[config.mk]
export PLATFORM = ihp-sg13g2
export DESIGN_NAME = nibble_mult_accum
export DESIGN_NICKNAME = d
export VERILOG_FILES = /design/src/rtl/nibble_mult_accum.sv
export SDC_FILE = /design/constraint.sdc
export NUM_CORES = 1
export LEC_CHECK = 0
export ABC_CLOCK_PERIOD_IN_PS = 7200
export BUFFER_PORTS_ARGS = -buffer_cell sg13g2_buf_2
export CORE_MARGIN = 20
export CORE_UTILIZATION = 50
export CTS_BUF_LIST = sg13g2_buf_8
export CTS_CLUSTER_SIZE = 6
export DETAILED_ROUTE_END_ITERATION = 8
export PLACE_DENSITY = 0.69
export SLEW_MARGIN = 40
export SYNTH_ARGS = -nofsm -noshare
export SYNTH_HDL_FRONTEND = slang
export SYNTH_SLANG_ARGS = --single-unit
[constraint.sdc]
create_clock -name clk -period 7.2 [get_ports clk]
set_clock_uncertainty 0.05 [all_clocks]
set_input_delay 0.72 -clock clk [delete_from_list [all_inputs] [get_ports clk]]
set_output_delay 0.72 -clock clk [all_outputs]
set_load 0.01 [all_outputs]
[src/rtl/nibble_mult_accum.sv]
// Control and accumulate stage of the 8x8 sequential multiplier: steers the
// nibble selector over four steps and sums the shifted 4x4 partial products.
module nibble_mult_accum (
  input  logic        clk,
  input  logic        reset_a,
  input  logic        start,
  input  logic [3:0]  aout,
  input  logic [3:0]  bout,
  output logic [1:0]  sel,
  output logic [15:0] product,
  output logic        busy,
  output logic        done,
  output logic [1:0]  state_dbg
);

  // Handshake: start is sampled as a level only in IDLE; busy is high for the
  // four CALC cycles; done is a one-cycle pulse during which product is final.
  // Starts seen while busy or done are dropped, never queued.
  typedef enum logic [1:0] {
    IDLE = 2'd0,
    CALC = 2'd1,
    DONE = 2'd2
  } state_t;

  state_t      state, state_nxt;
  logic [1:0]  cnt, cnt_nxt;
  logic [1:0]  sel_nxt;
  logic        busy_nxt, done_nxt;
  logic [15:0] acc, acc_nxt;
  logic [7:0]  pp;
  logic [15:0] pp_ext, pp_shifted;

  assign pp     = {4'h0, aout} * {4'h0, bout};
  assign pp_ext = {8'h00, pp};

  // Steps 1 and 2 are the two cross terms (A hi x B lo, A lo x B hi), both weight 16.
  always_comb begin
    pp_shifted = pp_ext;
    case (cnt)
      2'd0:    pp_shifted = pp_ext;
      2'd1:    pp_shifted = pp_ext << 4;
      2'd2:    pp_shifted = pp_ext << 4;
      2'd3:    pp_shifted = pp_ext << 8;
      default: pp_shifted = pp_ext;
    endcase
  end

  // sel, busy and done are computed one cycle ahead and registered so the
  // selector sees clean, edge-aligned controls.
  always_comb begin
    state_nxt = state;
    cnt_nxt   = cnt;
    acc_nxt   = acc;
    sel_nxt   = 2'b00;
    busy_nxt  = 1'b0;
    done_nxt  = 1'b0;
    case (state)
      IDLE: begin
        if (start) begin
          state_nxt = CALC;
          cnt_nxt   = 2'd0;
          busy_nxt  = 1'b1;
          sel_nxt   = 2'b00;
        end
      end
      CALC: begin
        // Step 0 overwrites the accumulator, so no clear cycle is needed.
        if (cnt == 2'd0) begin
          acc_nxt = pp_shifted;
        end else begin
          acc_nxt = acc + pp_shifted;
        end
        if (cnt == 2'd3) begin
          state_nxt = DONE;
          cnt_nxt   = 2'd0;
          done_nxt  = 1'b1;
        end else begin
          cnt_nxt  = cnt + 2'd1;
          busy_nxt = 1'b1;
          sel_nxt  = cnt + 2'd1;
        end
      end
      DONE: begin
        state_nxt = IDLE;
      end
      default: begin
        state_nxt = IDLE;
        cnt_nxt   = 2'd0;
      end
    endcase
  end

  always_ff @(posedge clk or negedge reset_a) begin
    if (!reset_a) begin
      state <= IDLE;
      cnt   <= 2'd0;
      acc   <= 16'h0000;
      sel   <= 2'b00;
      busy  <= 1'b0;
      done  <= 1'b0;
    end else begin
      state <= state_nxt;
      cnt   <= cnt_nxt;
      acc   <= acc_nxt;
      sel   <= sel_nxt;
      busy  <= busy_nxt;
      done  <= done_nxt;
    end
  end

  assign product   = acc;
  assign state_dbg = state;

endmodule

After elaboration in Yosys (flattened, before gate mapping)
Cells that the tools add are included.
{ "totals": {"regBits": 24, "latch_bits": 0, "ram_bits": 0, "romBits": 0, "input_bits": 11, "out_inout_bits": 22, "elab_cells": 36, "mem_count": 0} }
{ "op_classes": {"add_sub_neg": 2, "mul": 1, "n_div": 0, "magnitude_cmp": 0, "eq_ne": 7, "n_shift": 0, "mux": 14, "n_bitwise": 1, "reduce_logical": 5} }
{ "ops": {"columns": ["cell", "n"], "rows": [
  ["case mux 16 bit (3 select lines)", 1],
  ["adder 16 bit", 1],
  ["two-way mux 16 bit", 1],
  ["two-way mux 2 bit", 5],
  ["multiplier 4 x 4 -> 8 bit", 1],
  ["== test 2 bit, second input constant", 3],
  ["case mux 2 bit (3 select lines)", 1],
  ["== test 2 x 1 -> 1 bit, second input constant", 2],
  ["zero test 2 bit", 2],
  ["two-way mux 1 bit", 4],
  ["inequality test 2 bit, second input constant", 2],
  ["case mux 2 bit (2 select lines)", 1],
  ["AND reduction 2 bit", 2],
  ["adder 2 x 1 -> 2 bit, second input constant", 1],
  ["case mux 1 bit (2 select lines)", 1],
  ["OR reduction 2 bit", 1],
  ["inverter 1 bit", 1]
]} }

Depth between registers and ports, before layout
Gate-level depths: netlist of run 1.
{ "logic_depth": {"word_depth": 5, "ltp_mapped": 22, "ltp_nobuf": 16} }

Worst setup path before layout of run 1
No wires, ideal clock.
{ "synth_path": {"kind": "input-to-reg", "startpoint": "in aout[0]", "endpoint": "reg acc[15], in the netlist product[15]", "setup_time_ps": 119, "arrival_time_ps": 3238, "required_ps": 7031, "path_slack_ps": 3794, "path_stages": 19, "n_path_buf": 3, "cell_sequence": "buf_8 -> nand3b_1 -> nand3_1 -> a221oi_1 -> buf_8 -> mux2_2 -> a221oi_1 -> or4_2 -> nand3_1 -> a21oi_2 -> o21ai_1 -> a221oi_1 -> o21ai_1 -> a221oi_1 -> buf_4 -> nor2_2 -> or4_1 -> mux2_1 -> a21o_1"} }
{ "synth_between": {"elab_chain_len": 4} }
{ "synth_rtl": {"columns": ["element", "line_no", "source"], "rows": [
  ["from (decl)", "7", "input logic [3:0] aout,"],
  ["multiplier 4 x 4 -> 8 bit *", "33", "assign pp = {4'h0, aout} * {4'h0, bout};"],
  ["case mux 16 bit (3 select lines) *", "39", "case (cnt)"],
  ["adder 16 bit", "71", "acc_nxt = acc + pp_shifted;"],
  ["two-way mux 16 bit *", "68", "if (cnt == 2'd0) begin"],
  ["to (signal assigned)", "104", "acc <= acc_nxt;"],
  ["to (decl)", "29", "logic [15:0] acc, acc_nxt;"]
]} }
Every way passes the cells marked *; elsewhere a longest branch is shown, timed or not.
A chain may end at the register's enable or synchronous reset.

Worst setup path after layout of run 1
{ "layout_path": {"startpoint": "in aout[2]", "endpoint": "reg acc[15], in the netlist product[15]"} }
Same word-level chain as after synthesis.

==> results by group, run 1 <==
Status
  • Status: completed

Floorplan
  • Die W: 144 um
  • Well Taps: 0
  • I/O Pins: 33
  • Area of the core: 0.0101 mm2
  • Die ar.: 0.0207 mm2
  • Die H: 144 um
  • Initial core utilization: 53.0%
  • Row cnt: 26

Setup path
  • Worst Path Arrival: 4.07 ns
  • R2R setup slack: 4.22 ns
  • Critical path class: in2reg
  • RR Startpoint: cnt[0]$_DFFE_PN0P_
  • Crit start category: input port
  • Reg2Reg Depth: 15
  • Worst R2R End: product[15]$_DFFE_PN0P_
  • CP Cell Sequence: buf_2 -> buf_1 -> nand3_1 -> a221oi_1 -> mux2_1 -> buf_1 -> mux2_1 -> a21oi_1 -> nand3_1 -> a21oi_2 -> o21ai_1 -> a221oi_1 -> o21ai_1 -> a221oi_1 -> a21o_1 -> or4_1 -> mux2_1 -> a21o_1
  • Critical-path top delay cell: a221oi_1
  • Worst path max stage delay: 0.43 ns
  • Worst path required time: 7.18 ns
  • Crit. Startpoint: aout[2]
  • Setup crit end kind: flop
  • CP Max Fanout: 8

Logic synthesis
  • Syn_nets: 432
  • Synth top area share: 21.9%
  • Sequential share of the synthesized area: 21.9%
  • Library cells used by synthesis: 36
  • Synth Warn #: 1
  • Main synth FF type: dfrbpq_1
  • Synth area leaders: dfrbpq_1, nand2_1, o21ai_1
  • Yosys top cell by area: dfrbpq_1
  • Synthesis-stage register bit count: 24
  • Syn avg cell area: 12.8 um2
  • Post-Syn Area: 0.00538 mm2
  • Mapped Cells: 421

Routing
  • Routed len/inst: 23.3 um
  • Vias per cell: 6.80
  • DRC violations left: 0
  • Drt pass-1 iters: 4
  • WL final: 10.5 mm
  • Antenna Nets Post-Route: 0
  • DR iter-0 viols: 196
  • Vias: 3048

Power
  • Int Power: 0.497 mW
  • Pwr per Cell Area: 155 mW/mm2
  • LEAKAGE: 317 nW
  • Seq pwr share: 35.5%
  • VDD IR-drop max: 2140 uV
  • Switching Fraction: 40.4%
  • Switching pwr: 0.338 mW
  • Clk network pwr share: 10.0%
  • Combinational share of power: 54.5%
  • Power consumption: 0.835 mW

CTS
  • Post-CTS Setup Inserts: 0
  • CTS H-tree lvls: 2
  • Clk root buf: buf_8
  • Post-CTS sizing: 0
  • Clock Sinks: 24
  • Worst-skew pair later-pin latency: 0.14 ns
  • Hold buffer count at cts: 0
  • TritonCTS Buffers: 5
  • Clock Tree Buf Depth: 2
  • Reg clk slew, reported paths: 0.03 ns
  • CTS tree: built

Final layout
  • Final nets: 461
  • Non-filler cells, final: 448
  • Layout cell share with drive strength beyond 1: 10.9%
  • Diodes inserted: 0
  • Fillers: 616
  • Area delta synth->final: -0.0675%

Timing
  • Final min period: 4.09 ns
  • Final hold viol count: 0
  • Max frequency: 245 MHz
  • RSZ-0062 raised after global routing: no
  • WHS: 0.249 ns
  • Setup Viol. Count Final: 0
  • Slew Limit Headroom: 80.9%
  • Max-fanout violation count: 0
  • Setup_tns: 0 ns
  • Period utilization: 56.8%
  • Worst slew pin tran: 0.479 ns
  • Max-slew violation count: 0

Global routing
  • Grt ovf: 0
  • Largest net degree at the start of global routing: 9
  • First-pass GRT wire length: 17.3 mm
  • Initial antenna violation count: 0
  • GRT Total Usage: 7.19%
  • Vias in the first global route: 2871

Placed design
  • GP Congestion: 0.463
  • Port Buf Inserts: 32
  • Post-DP HPWL: 8.42 mm
  • Placed insts: 443

Min path
  • Hold crit path type: reg2reg
  • Hold EP: state_dbg[0]$_DFFE_PN0P_
  • Worst Hold Depth: 1
  • Hold path startpoint: state_dbg[1]$_DFFE_PN0P_

Job
  • Max_cap viols: 0
## layout by cell type (no fill, tap or decap), drive strengths merged, types with 15 or more instances in the layout
cell type,n
buf,63
nand2,54
o21ai,36
nor2,35
a21oi,34
dfrbpq,24
nand3,19
and2,16
a221oi,16
inv,15
mux2,15
## kinds of logic (layout without fill, tap and decap cells)
kind of cell | count (synthesis) | in the layout | synth area share (%)
AOI/OAI and AO/OA | 113 | 113 | 22.1
DFF | 24 | 24 | 21.9
xor gates and xnor gates | 16 | 16 | 4.32
muxes | 15 | 15 | 5.20
buffers and inverters | 51 | 78 | 12.7
and+or+nand+nor | 202 | 202 | 33.8
## layout make-up
cell class,count,area [um2],area share [%]
Inverter,15,81.6,1.52
Timing Repair Buffer,58,479,8.91
Multi-Input combinational cell,346,3520,65.5
Sequential cell,24,1180,21.9
Clock buffer,5,118,2.19
## power groups by stage
stage / combinational [mW] / sequential [mW] / clock [mW]
CTS: 0.455 / 0.297 / 0.0859
global route: 0.509 / 0.303 / 0.0912
global placement: 0.443 / 0.297 / 0
detailed placement: 0.452 / 0.299 / 0
floorplan: 0.366 / 0.296 / 0
finish: 0.455 / 0.297 / 0.0838
## sequential cells by signal, summed over array words and instances, names as in the netlist
register and cells:
cnt 2, done 1, product 16, busy 1
state_dbg 2, sel 2
## synthesized netlist by cell type, types with 3 or more instances
| cell | instances |
|---|---|
| a22oi_1 | 14 |
| nor2b_1 | 8 |
| a21o_1 | 13 |
| nand3_1 | 19 |
| buf_4 | 8 |
| buf_8 | 10 |
| inv_1 | 15 |
| xor2_1 | 5 |
| mux2_2 | 4 |
| buf_16 | 3 |
| nor3_1 | 14 |
| nand4_1 | 10 |
| nand2_1 | 53 |
| a221oi_1 | 16 |
| and3_1 | 8 |
| nor2_1 | 33 |
| dfrbpq_1 | 24 |
| mux2_1 | 11 |
| o21ai_1 | 36 |
| nand2b_1 | 10 |
| and2_1 | 16 |
| buf_1 | 13 |
| xnor2_1 | 11 |
| or2_1 | 5 |
| nand3b_1 | 7 |
| a21oi_1 | 33 |
| or3_1 | 7 |
## critical path: cells and delay by family
kind            cells  cell delay, ns
simple gates        3            0.38
mux                 3            0.59
compound gates      9            1.95
buf+inv             3            0.41
## per-layer routing
layer,wire [um],vias up,track usage [%]
Metal5,0,-,0
Metal4,578,0,0.0916
Metal3,4470,94,10.4
Metal2,5410,1390,19.3
Metal1,-,1564,-
## stage by stage
stage               area [um2]  setup WS (ns)  utilization [%]
floorplan                 5380           3.79                -
global placement          5260           3.18             51.8
detailed placement        5260           2.96             51.8
CTS                       5370           3.12             53.0
global route              5370           2.78             53.0
finish                    5370           3.11             53.0
## how the worst max path moves through the flow
| stage | cells past startpoint | slack, ns | end |
|---|---|---|---|
| floorplan | 19 | 3.79 | product[15]$_DFFE_PN0P_ |
| global route | 18 | 2.78 | product[15]$_DFFE_PN0P_ |
| global placement | 19 | 3.18 | product[15]$_DFFE_PN0P_ |
| finish | 18 | 3.11 | product[15]$_DFFE_PN0P_ |
| CTS | 18 | 3.12 | product[15]$_DFFE_PN0P_ |
| detailed placement | 18 | 2.96 | product[15]$_DFFE_PN0P_ |
Note: power is estimated with default switching activity, not from simulation.
==> run 2: changes to the inputs <==
ABC_CLOCK_PERIOD_IN_PS = 3700   (was 7200)
PLACE_DENSITY = 0.72   (was 0.69)
clock period = 3.7 ns   (was 7.2 ns; I/O delays follow)
==> run 2 against run 1 <==
Die area unchanged. Design area increased by 1.4%. Highest routed layer unchanged. Combinational power increased by 95%. Flip-flop and latch count unchanged. Critical path depth increased by 1. Clock-buffer cell count unchanged. Worst hold slack got worse by 0.0026 ns. Utilization increased by 0.75 points. Critical endpoint unchanged. Setup slack got worse by 2.8 ns. Register-to-register slack got worse by 3.4 ns. Global-route usage decreased by 0.090 points.
==> results by group, run 2 (synthesis gave the netlist of run 1 again) <==
Status
  • Status: completed

Timing
  • Worst slew pin tran: 0.389 ns (-0.0902 ns)
  • Setup_tns: 0 ns (unchanged)
  • RSZ-0062 raised after global routing: no
  • Final hold viol count: 0 (unchanged)
  • Setup Viol. Count Final: 0 (unchanged)
  • Max frequency: 295 MHz
  • Slew Limit Headroom: 84.5% (+3.6 points)
  • Period utilization: 91.7%
  • Final min period: 3.39 ns
  • Max-slew violation count: 0 (unchanged)
  • Max-fanout violation count: 0 (unchanged)

Placed design
  • Post-DP HPWL: 8.27 mm (-1.7%)
  • DP Area: 0.00531 mm2 (+1.0%)
  • GP Congestion: 0.463 (+0.13%)
  • Port Buf Inserts: 32 (unchanged)

Power
  • Pwr per Cell Area: 299 mW/mm2 (+93%)
  • Int Power: 0.973 mW (+95%)
  • Seq pwr share: 35.6% (about the same)
  • Combinational share of power: 54.5% (about the same)
  • Clk network pwr share: 9.9% (about the same)
  • Switching pwr: 0.659 mW (+95%)
  • LEAKAGE: 312 nW (-1.6%)
  • VDD IR-drop max: 2770 uV (+30%)
  • Switching Fraction: 40.4% (about the same)
  • Power consumption: 1.63 mW (+95%)

Floorplan
  • Die H: 144 um (unchanged)
  • Die W: 144 um (unchanged)
  • Die ar.: 0.0207 mm2 (unchanged)
  • Initial core utilization: 53.0% (unchanged)
  • Well Taps: 0 (unchanged)
  • Row cnt: 26 (unchanged)
  • Area of the core: 0.0101 mm2 (unchanged)
  • I/O Pins: 33 (unchanged)

Setup path
  • Crit start category: input port
  • CP Max Fanout: 8 (unchanged)
  • RR Startpoint: cnt[0]$_DFFE_PN0P_
  • Setup crit end kind: flop
  • Critical-path top delay cell: a221oi_1
  • Worst path required time: 3.68 ns (-3.50 ns)
  • CP most frequent cell: a221oi_1
  • Crit. Startpoint: bout[2]
  • Worst R2R End: product[15]$_DFFE_PN0P_
  • CP endpoint: product[15]$_DFFE_PN0P_
  • Reg2Reg Depth: 16 (+1)
  • CP Cell Sequence: buf_2 -> buf_1 -> nand2_2 -> xor2_1 -> xor2_1 -> nand3_1 -> a221oi_1 -> or4_2 -> nand3_1 -> a21oi_2 -> o21ai_1 -> a221oi_1 -> o21ai_1 -> a221oi_1 -> buf_2 -> nor2_2 -> or4_1 -> mux2_1 -> a21o_1
  • Worst Path Arrival: 3.37 ns (-0.70 ns)
  • Worst path max stage delay: 0.27 ns (-0.16 ns)
  • R2R setup slack: 0.78 ns (-3.44 ns)
  • Critical path class: in2reg

Final layout
  • Commonest non-fill, non-tap cell in the layout: nand2_1
  • Layout cell share with drive strength beyond 1: 11.1% (+0.20 points)
  • Post-layout util: 53.7% (+0.75 points)
  • Final nets: 471 (+2.2%)
  • Diodes inserted: 0 (unchanged)
  • Finished Cell Area: 0.00545 mm2 (+1.4%)
  • Max reg flops: 16 (unchanged)
  • Area delta synth->final: 1.35%
  • Most frequent cells in the layout: nand2_1, o21ai_1, buf_2, buf_1

CTS
  • Post-CTS Setup Inserts: 0 (unchanged)
  • Worst-skew pair later-pin latency: 0.14 ns (about the same)
  • CTS tree: built
  • Clock Tree Buf Depth: 2 (unchanged)
  • Clock Sinks: 24 (unchanged)
  • TritonCTS Buffers: 5 (unchanged)
  • Clk root buf: buf_8
  • CTS H-tree lvls: 2 (unchanged)
  • Reg clk slew, reported paths: 0.03 ns (about the same)
  • Post-CTS sizing: 0 (unchanged)
  • Hold buffer count at cts: 0 (unchanged)

Global routing
  • Largest net degree at the start of global routing: 9 (unchanged)
  • GRT Total Usage: 7.10% (-0.090 points)
  • First-pass GRT wire length: 17.4 mm (+0.50%)
  • Vias in the first global route: 2946 (+2.6%)
  • Initial antenna violation count: 0 (unchanged)
  • Grt ovf: 0 (unchanged)

Min path
  • Hold crit path type: reg2reg

Routing
  • Drt pass-1 iters: 4 (unchanged)
  • Vias per cell: 6.79 (-0.23%)
  • DR iter-0 viols: 225 (+15%)
  • WL final: 10.4 mm (-0.28%)
  • Antenna Nets Post-Route: 0 (unchanged)
  • DRC violations left: 0 (unchanged)
  • Routed len/inst: 22.8 um (-2.5%)
  • Vias: 3109 (+2.0%)

Job
  • Max_cap viols: 0 (unchanged)
[run 2: through the flow]
| stage | hold slack [ns] | setup WS, ns | cells |
|---|---|---|---|
| floorplan | 0.249 | 0.644 | 421 |
| global placement | 0.231 | 0.258 | 450 |
| detailed placement | 0.236 | 0.0707 | 450 |
| CTS | 0.243 | 0.228 | 455 |
| global route | 0.259 | 0.0519 | 458 |
| finish | 0.246 | 0.307 | 458 |
[run 2: power by group through the flow]
stage	registers [mW]	clock network, mW	logic (mW)
final	0.581	0.162	0.889
after global routing	0.593	0.175	0.982
after CTS	0.581	0.166	0.879
after detailed placement	0.583	0	0.876
after global placement	0.580	0	0.857
after floorplan	0.577	0	0.711
[run 2: cell type report]
type	instances	area (um2)
Multi-Input combinational cell	346	3520
Timing Repair Buffer	68	555
Clock buffer	5	118
Inverter	15	81.6
Sequential cell	24	1180
Fill cell	628	4690
[run 2: how the worst min path moves through the flow]
stage / slack (ns) / startpoint / end / cells past startpoint
after floorplan: 0.25 / state_dbg[1]$_DFFE_PN0P_ / busy$_DFF_PN0_ / 1
after global placement: 0.23 / state_dbg[1]$_DFFE_PN0P_ / state_dbg[0]$_DFFE_PN0P_ / 1
after detailed placement: 0.24 / state_dbg[1]$_DFFE_PN0P_ / state_dbg[0]$_DFFE_PN0P_ / 1
after CTS: 0.24 / state_dbg[1]$_DFFE_PN0P_ / state_dbg[0]$_DFFE_PN0P_ / 1
after global routing: 0.26 / state_dbg[1]$_DFFE_PN0P_ / state_dbg[0]$_DFFE_PN0P_ / 1
final: 0.25 / state_dbg[1]$_DFFE_PN0P_ / state_dbg[0]$_DFFE_PN0P_ / 1
[run 2: routing by layer]
| metal | up-vias | routed length [um] | global-route usage, % |
|---|---|---|---|
| Metal4 | 0 | 419 | 0.160 |
| Metal1 | 1583 | - | - |
| Metal5 | - | 0 | 0 |
| Metal2 | 1438 | 5510 | 18.5 |
| Metal3 | 88 | 4490 | 10.6 |
[run 2: critical path: cells and delay by family]
family          cells  cell delay, ns
buf+inv             3            0.40
simple gates        6            0.86
mux                 1            0.13
compound gates      7            1.21
xor+xnor            2            0.39
==> run 3: changes to the inputs <==
CELL_PAD_IN_SITES_DETAIL_PLACEMENT = 0   (was default)
CELL_PAD_IN_SITES_GLOBAL_PLACEMENT = 1   (was default)
CORE_UTILIZATION = 43   (was 50)
PLACE_DENSITY = default   (was 0.72)
PLACE_DENSITY_LB_ADDON = 0.1   (was default)
==> run 3 against run 2 <==
Via count is 3.5% lower. Worst hold slack got worse by 0.0017 ns. Cell count increased by 1.3%. Clock power barely moved. Setup slack lost 0.0058 ns. Largest cell class unchanged. Highest routed layer unchanged.
==> results by group, run 3 (synthesis gave the netlist of run 1 again) <==
Routing
  • Routed len/inst: 23.4 um (+2.7%)
  • WL final: 10.9 mm (+4.1%)
  • Vias: 3001 (-3.5%)
  • Antenna Nets Post-Route: 0 (unchanged)
  • DRC violations left: 0 (unchanged)
  • Vias per cell: 6.47 (-4.7%)
  • DR iter-0 viols: 121 (-46%)
  • Drt pass-1 iters: 4 (unchanged)

Timing
  • Period utilization: 91.8% (+0.16 points)
  • Final hold viol count: 0 (unchanged)
  • Setup_tns: 0 ns (unchanged)
  • Max-slew violation count: 0 (unchanged)
  • RSZ-0062 raised after global routing: no
  • Max-fanout violation count: 0 (unchanged)
  • Slew Limit Headroom: 85.0% (+0.49 points)
  • Worst slew pin tran: 0.377 ns (-0.0122 ns)
  • Final min period: 3.40 ns (+0.00577 ns)
  • Max frequency: 294 MHz (-0.17%)
  • Setup Viol. Count Final: 0 (unchanged)

Setup path
  • Crit start category: input port
  • CP Max Fanout: 8 (unchanged)
  • Reg2Reg Depth: 15 (-1)
  • Crit path max-delay family: compound AO/OA/AOI/OAI gates
  • Worst Path Arrival: 3.38 ns (about the same)
  • Worst R2R End: product[15]$_DFFE_PN0P_
  • Buf/Inv on CP: 5 (+2)
  • Worst path max stage delay: 0.31 ns (+0.04 ns)
  • CP Cell Sequence: buf_2 -> buf_2 -> nand4_1 -> nor2_1 -> a221oi_1 -> buf_2 -> buf_1 -> or2_1 -> mux2_1 -> a22oi_1 -> nand3_1 -> a21oi_2 -> o21ai_1 -> a221oi_1 -> o21ai_1 -> a221oi_1 -> buf_1 -> nor2_1 -> or4_1 -> mux2_1 -> a21o_1
  • Setup crit end kind: flop
  • RR Startpoint: cnt[0]$_DFFE_PN0P_
  • Worst path required time: 3.68 ns (about the same)
  • R2R setup slack: 0.78 ns (about the same)
  • Critical path class: in2reg
  • Critical-path top delay cell: a221oi_1

Global routing
  • Grt ovf: 0 (unchanged)
  • First-pass GRT wire length: 17.9 mm (+2.7%)
  • Largest net degree at the start of global routing: 9 (unchanged)
  • GRT Total Usage: 6.47% (-0.63 points)
  • Vias in the first global route: 2986 (+1.4%)
  • Initial antenna violation count: 0 (unchanged)

Status
  • Status: completed

CTS
  • Clock Tree Buf Depth: 2 (unchanged)
  • TritonCTS Buffers: 5 (unchanged)
  • Hold buffer count at cts: 0 (unchanged)
  • Post-CTS sizing: 0 (unchanged)
  • CTS tree: built
  • Worst-skew pair later-pin latency: 0.14 ns (about the same)
  • Reg clk slew, reported paths: 0.03 ns (about the same)
  • CTS H-tree lvls: 2 (unchanged)
  • Clock Sinks: 24 (unchanged)
  • Clk root buf: buf_8

Floorplan
  • I/O Pins: 33 (unchanged)
  • Row cnt: 28 (+7.7%)
  • Area of the core: 0.0118 mm2 (+16%)
  • Die ar.: 0.0231 mm2 (+12%)
  • Well Taps: 0 (unchanged)
  • Die H: 152 um (+5.7%)
  • Die W: 152 um (+5.7%)
  • Initial core utilization: 45.6% (-7.4 points)

Final layout
  • Post-layout util: 46.6% (-7.1 points)
  • Final nets: 477 (+1.3%)
  • Area delta synth->final: 2.16%
  • Commonest non-fill, non-tap cell in the layout: nand2_1
  • Layout cell share with drive strength beyond 1: 11.0% (-0.14 points)
  • Most frequent cells in the layout: nand2_1, buf_1, o21ai_1
  • Max reg flops: 16 (unchanged)
  • Diodes inserted: 0 (unchanged)

Job
  • Max_cap viols: 0 (unchanged)

Placed design
  • GP Congestion: 0.491 (+6.0%)
  • Post-DP HPWL: 8.92 mm (+7.9%)
  • Port Buf Inserts: 32 (unchanged)

Min path
  • Hold path startpoint: state_dbg[1]$_DFFE_PN0P_
  • Hold EP: busy$_DFF_PN0_
  • Hold crit path type: reg2reg
  • Worst Hold Depth: 1 (unchanged)

Power
  • Clk network pwr share: 10.1% (+0.2 points)
  • Switching Fraction: 40.3% (-0.070 points)
  • Seq pwr share: 35.3% (-0.3 points)
  • Combinational share of power: 54.6% (about the same)
  • Pwr per Cell Area: 298 mW/mm2 (-0.55%)
  • Int Power: 0.976 mW (+0.36%)
  • Switching pwr: 0.659 mW (about the same)
  • VDD IR-drop max: 4380 uV (+58%)
  • LEAKAGE: 409 nW (+31%)
## run 3: cell count changes in the layout (fill, tap and decap cells not counted), sizes merged
cell	previous run	this run
buf	73	79
## run 3: power by group through the flow
stage	clock network, mW	logic (mW)	registers (mW)
global placement	0	0.887	0.582
detailed placement	0	0.897	0.582
finish	0.165	0.893	0.577
global route	0.181	1.01	0.593
CTS	0.171	0.898	0.580
floorplan	0	0.711	0.577
## run 3: final cells by class
cell class | count | area, um2
clock buffers | 5 | 118
fillers | 766 | 6290
inverters | 15 | 81.6
multi-input cells | 346 | 3520
flip-flops and latches | 24 | 1180
repair buffers | 74 | 599
## run 3: worst reg2reg max path, stage delays in order (launching register included)
cell and delay [ns]:
dfrbpq_1 0.21, buf_1 0.13, nor2_1 0.31, buf_1 0.23
nand2_1 0.08, mux2_2 0.16, o21ai_1 0.17, nand2_1 0.13
a221oi_1 0.24, nand3_1 0.16, o21ai_1 0.17, a221oi_1 0.20
a21o_1 0.15, or4_1 0.19, mux2_1 0.13, a21o_1 0.10
## run 3: timing repair
| action | 4_1_cts | 5_1_grt |
|---|---|---|
| hold endpoints to repair | 0 | 0 |
| setup buffers | 0 | 2 |
| setup endpoints to repair | 0 | 1 |
## run 3: per-stage QoR
stage / std cells / power, mW / instance area, um2 / hold WS [ns] / worst slack [ns]
floorplan: 421 / 1.29 / 5380 / 0.249 / 0.644
global placement: 457 / 1.47 / 5360 / 0.244 / 0.311
detailed placement: 457 / 1.48 / 5360 / 0.245 / 0.153
CTS: 462 / 1.65 / 5480 / 0.254 / 0.302
global route: 464 / 1.78 / 5490 / 0.273 / 0.0136
finish: 464 / 1.64 / 5490 / 0.245 / 0.302
## run 3: per-layer routing
| metal | track usage, % | vias to the layer above | share of wire, % | routed length [um] |
|---|---|---|---|---|
| Metal1 | - | 1596 | - | - |
| Metal2 | 16.4 | 1363 | 53 | 5780 |
| Metal3 | 10.2 | 42 | 45 | 4830 |
| Metal4 | 0 | 0 | 2.2 | 238 |
| Metal5 | 0 | - | 0 | 0 |
## run 3: how the worst max path moves through the flow
stage	from	end	slack, ns	cells after the start
floorplan	aout[0]	product[15]$_DFFE_PN0P_	0.64	19
global placement	aout[0]	product[15]$_DFFE_PN0P_	0.31	19
detailed placement	aout[2]	product[15]$_DFFE_PN0P_	0.15	19
CTS	aout[2]	product[15]$_DFFE_PN0P_	0.30	19
global route	bout[3]	product[15]$_DFFE_PN0P_	0.01	21
finish	bout[3]	product[15]$_DFFE_PN0P_	0.30	21
